File: src/rtl/wb_regfile.sv
// wb_regfile -- writeback stage of the Y86-64 pipeline.
//
// Commits W_valE / W_valM into a 15-entry x 64-bit program register file,
// tracks the architectural status with a sticky halt, and counts retired
// instructions. Reads are purely combinational from the stored state, so a
// register written on an edge shows its new value only after that edge.
// Forwarding of in-flight W values to decode happens outside this block.
//
// Ports:
//   clk                      pipeline clock, rising-edge state updates
//   rst                      synchronous active-high reset
//   W_stat, W_icode          status / icode of the instruction in W
//   W_destE, W_destM         destination IDs for valE / valM (15 = none)
//   W_valE, W_valM           ALU result / memory read result
//   d_srcA, d_srcB           decode read addresses
//   d_rvalA, d_rvalB         decode read data (0 for ID 15)
//   dbg_addr, dbg_data       debug read port (0 for ID 15)
//   stat                     architectural status code
//   halted                   sticky: no further commits until reset
//   retired                  committed-instruction count, wraps mod 2^64
module wb_regfile #(
    parameter int         NREG = 15,
    parameter logic [3:0] SBUB = 4'h0,
    parameter logic [3:0] SAOK = 4'h1,
    parameter logic [3:0] SHLT = 4'h2,
    parameter logic [3:0] SADR = 4'h3,
    parameter logic [3:0] SINS = 4'h4
) (
    input  logic        clk,
    input  logic        rst,
    input  logic [3:0]  W_stat,
    input  logic [3:0]  W_icode,
    input  logic [3:0]  W_destE,
    input  logic [3:0]  W_destM,
    input  logic [63:0] W_valE,
    input  logic [63:0] W_valM,
    input  logic [3:0]  d_srcA,
    input  logic [3:0]  d_srcB,
    output logic [63:0] d_rvalA,
    output logic [63:0] d_rvalB,
    input  logic [3:0]  dbg_addr,
    output logic [63:0] dbg_data,
    output logic [3:0]  stat,
    output logic        halted,
    output logic [63:0] retired
);

    logic [63:0] regs [NREG];

    logic       commit;
    logic       fault;
    logic       wr_e;
    logic       wr_m;
    logic [3:0] fault_code;

    // Any ID at or beyond NREG (in practice only RNONE) reads as zero.
    function automatic logic [63:0] read_reg(input logic [3:0] addr);
        if (int'(addr) < NREG)
            return regs[addr];
        return 64'd0;
    endfunction

    // Unrecognised status codes are folded into an illegal-instruction fault.
    function automatic logic [3:0] map_fault(input logic [3:0] code);
        if (code == SHLT || code == SADR || code == SINS)
            return code;
        return SINS;
    endfunction

    always_comb begin
        commit     = !halted && (W_stat == SAOK);
        fault      = !halted && (W_stat != SAOK) && (W_stat != SBUB);
        fault_code = map_fault(W_stat);
        // popq %rsp names the same register twice; the memory value wins.
        wr_e       = commit && (int'(W_destE) < NREG) && (W_destE != W_destM);
        wr_m       = commit && (int'(W_destM) < NREG);
    end

    always_comb begin
        d_rvalA  = read_reg(d_srcA);
        d_rvalB  = read_reg(d_srcB);
        dbg_data = read_reg(dbg_addr);
    end

    always_ff @(posedge clk) begin
        if (rst) begin
            for (int i = 0; i < NREG; i++)
                regs[i] <= 64'd0;
            halted  <= 1'b0;
            retired <= 64'd0;
            stat    <= SAOK;
        end else begin
            if (wr_e)
                regs[W_destE] <= W_valE;
            if (wr_m)
                regs[W_destM] <= W_valM;
            if (commit)
                retired <= retired + 64'd1;
            if (fault) begin
                halted <= 1'b1;
                stat   <= fault_code;
            end
        end
    end

    // W_icode is carried for visibility only; it never gates a commit.
    logic unused_icode;
    assign unused_icode = ^W_icode;

endmodule

File: config.mk
export PLATFORM = ihp-sg13g2
export DESIGN_NAME = wb_regfile
export DESIGN_NICKNAME = d
export VERILOG_FILES = /design/src/rtl/wb_regfile.sv
export SDC_FILE = /design/constraint.sdc
export NUM_CORES = 2
export LEC_CHECK = 0
export ABC_AREA = 1
export BUFFER_PORTS_ARGS = -buffer_cell sg13g2_buf_2
export CORE_MARGIN = 24
export CORE_UTILIZATION = 55
export CTS_CLUSTER_SIZE = 4
export DETAILED_ROUTE_END_ITERATION = 8
export HOLD_SLACK_MARGIN = 0.06
export PLACE_DENSITY_LB_ADDON = 0.15
export SYNTH_ARGS = -nofsm -noshare
export SYNTH_HDL_FRONTEND = slang
export SYNTH_SLANG_ARGS = --single-unit
export TNS_END_PERCENT = 1
File: constraint.sdc
create_clock -name clk -period 2.15 [get_ports clk]
set_input_delay 0.215 -clock clk [delete_from_list [all_inputs] [get_ports clk]]
set_output_delay 0.215 -clock clk [all_outputs]
set_load 0.005 [all_outputs]
==> results.md <==
* WL/cell at just under 40 µm
* Sink Count at approximately 1,000
* H-tree depth at 6
* Mapped Cells at 10,600
* TNS Setup at 0 ns
* Most instantiated cells after synthesis: 1,693 x nand2_1, 1,633 x o21ai_1, 1,470 x a21oi_1
* Num CTS Buffers at around 340
* First-pass GRT wire length at just over 700,000 µm
* Critical path launch point type: input pin
* Combinational share of power at about 8.2%
* Synth top area cells: dfrbpq_1 38%, o21ai_1 11%, a21oi_1 10%
* Register share of total power at about two fifths
* Core footprint at 0.236 mm²
* I/O pin count at between 400 and 500
* FF-to-FF setup slack at about 0.10 ns
* Die Area at 0.287 mm²
* Number of global-route vias before repair at 82,200
* Fin. Hold Viols at 0
* Mean post-synth cell area at between 10 and 15 µm²
* Post-synthesis sequential area ratio at roughly two fifths
* Global Route Usage Sum at between 20% and 30%
* Worst R2R End: regs[11][47]
* Status: finished with violations
* FMAX at between 400 and 500 MHz
* DRT Pass-1 Iters at 6
* Multi-input logic area at 0.0619 mm²
* Worst Hold End: retired[54]
* Metal2 WL at 188,000 µm
* Worst clock skew at between 0.01 and 0.015 ns
* Hold path depth at 2
* Crit-path max FO at 7
* Setup violation total in the final timing report at 0
* Post-synthesis cell area at roughly 0.13 mm²
* Register area at roughly 0.050 mm²
* Leakage at 5620 nW
* Final ANT Viol Nets at 0
* Layout cell share with drive strength beyond 1 at 11.3%
* Iteration-0 DRC count of the detailed router at 10,500
* PD cells at approximately 380 mW/mm²
* Worst hold path type: reg -> reg
* Vias at 91,000
* Slowest-stage cell, CP: buf_1
* Critical path arrival at about 1.9 ns
* Filler cells at 11,600
* Slew HR at 79.6%
* HP Start: retired[54]
* Largest net degree at the start of global routing at 17
* Pint at between 0.05 and 0.06 W
* Residual DRC at 0
* RSZ-0062 raised after global routing: true
* Yosys warnings at 2
* Nets at 12,900
* Die Ht at approximately 540 µm
* CTS tree: done
* Clock Latency Late Sink at approximately 0.45 ns
* Tapcell Cnt at 0
* Critical path class: in -> out
* Least-Margin Pin Slew at 0.511 ns
* Hpwl dp at between 300,000 and 400,000 µm
* Pre-CTS WS at -0.0255 ns
* Netlist cell types at 33
* Crit share post-route at approximately 99%
* Max-slew violation count at 0
* Count leader, synth: nand2_1
* Clock tree buffer depth at 4
* Final Worst Setup Slack at between 0.02 and 0.03 ns
* CP endpoint kind: primary output
* I/O Buffers at between 400 and 500
* Critical path required time at between 1.5 and 2 ns
* R2R cell count at 12
* Min Tclk post-route at between 2 and 2.5 ns
* Violated checks: max-fanout violations
* Max cap viols at 0
* Initial antenna violation count at 19
* Overflow after GRT at 0
* Wire length on Metal3 at roughly 220,000 µm
* Synth Flop Type: dfrbpq_1
* Yosys reg bits at approximately 1,000
* Worst path max stage delay at approximately 0.24 ns
* Final wirelength at a little over 500,000 µm
* Metal4 wire len at a little under 80,000 µm
* Clk root buf: buf_16
* Post-synth top area share at between 30% and 40%
* DIE WIDTH at between 500 and 600 µm
* Num rows at between 100 and 150
* Switching share of power at between 10% and 20%
* Area Overhead vs Synth at 25.5%
* RR Startpoint: halted
* Synth area leader: dfrbpq_1
* Gpl congestion at 0.603
* Starting density of the core at between 50% and 60%
* Max-fanout violation count at 1
* Crit path cell chain: buf_2 > buf_4 > buf_2 > buf_1 > buf_1 > buf_1 > a21oi_1 > o21ai_1 > nand3_1 > nand3_1 > nand2_1 > buf_2
* Net Switching at around 0.012 W
* Worst vdd ir at ~27 mV
* Clk pwr share at 50.4%
* Clk slew on worst S/H paths at approximately 0.02 ns
* Vias/cell at 7.15
[area by class of cell]
class	instances	share of cell area [%]
multi-input combinational	6991	37.7
sequential	1028	30.7
timing repair buffer	2350	14.3
clock buffer	341	9.42
tie	1029	4.55
inverter	994	3.30
antenna	3	0.00995
[per-stage QoR]
| stage | power (W) | std cells | cell area [µm²] | hold slack, ns | utilization [%] |
|---|---|---|---|---|---|
| finish | 0.0630 | 12700 | 164000 | 0.295 | 69.6 |
| CTS | 0.0624 | 12700 | 164000 | 0.208 | 69.5 |
| global placement | 0.0309 | 12300 | 146000 | 0.277 | 62.0 |
| floorplan | 0.0285 | 11700 | 138000 | 0.277 | - |
| detailed placement | 0.0309 | 12300 | 146000 | 0.289 | 62.0 |
| global route | 0.0639 | 12700 | 164000 | 0.241 | 69.6 |
[sequential cells by signal, summed over array words and instances (netlist names)]
register and flops:
regs 960, retired 64, stat 3, halted 1
[layout by cell type (no fill, tap or decap), types with 2 or more instances in the layout]
master            n
nand2b_1         11
o21ai_1        1633
and2_1           16
nand4_1           8
tiehi          1028
inv_2             5
nor2_2           12
a21oi_1        1470
a22oi_1        1062
nor4_1            3
buf_4           107
nand2_2          10
buf_1          1159
buf_8           177
nor3_2           14
nor2b_2           2
antennanp         3
or3_1            11
nand3_1         568
nor3_1          104
dfrbpq_1       1028
nor2b_1          17
nand2_1        1691
nand3b_1          7
dlygate4sd3_1   138
buf_2           766
xnor2_1           3
nor2_1          344
inv_1           988
buf_16          344
[power by group through the flow]
stage	registers [W]	logic (W)	clock network, W
after global placement	0.0262	0.00465	0
after global routing	0.0260	0.00541	0.0324
after detailed placement	0.0262	0.00471	0
final	0.0260	0.00518	0.0318
after CTS	0.0260	0.00492	0.0314
after floorplan	0.0262	0.00234	0
[cells by family (layout without fill, tap and decap cells)]
logic type	count (synthesis)	count (layout)	share of synthesized area [%]
AO/OA/AOI/OAI	4167	4167	30.4
AND/OR/NAND/NOR	2820	2820	16.9
buffers and inverters	2616	3685	14.2
flip-flops	1028	1028	38.5
XOR/XNOR	4	4	0.0444
other	2	1032	0.0111
[per-layer routing]
| metal | part of all wire, % | vias to the layer above | track usage (%) |
|---|---|---|---|
| Metal1 | - | 39800 | - |
| Metal2 | 37 | 41200 | 46.2 |
| Metal3 | 44 | 9096 | 35.8 |
| Metal4 | 16 | 891 | 5.00 |
| Metal5 | 3.0 | - | 1.64 |
[worst max path at each step]
stage	from	to	slack, ns	depth (start not counted)
global route	halted	regs[2][28]	-0.02	13
CTS	halted	regs[12][6]	0.01	12
floorplan	W_stat[2]	retired[28]	0.53	16
detailed placement	dbg_addr[1]	dbg_data[8]	-0.03	12
finish	d_srcB[2]	d_rvalB[23]	0.03	12
global placement	dbg_addr[2]	dbg_data[20]	0.04	12
[worst max-delay path, delay by kind of cell]
family | cells | cell delay, ns
AOI/OAI and AO/OA | 2 | 0.18
buffers and inverters | 7 | 1.17
and+or+nand+nor | 3 | 0.33
[timing repair]
action                                  4_1_cts  5_1_grt
hold buffers                                138        0
endpoints found under the setup margin        1      498
gates resized for setup                       1       24
pin swaps                                     0        1
gates cloned                                  0        0
endpoints found under the hold margin       420        0
setup buffers                                 0        1
No activity file was read; power rests on OpenSTA's default activity.
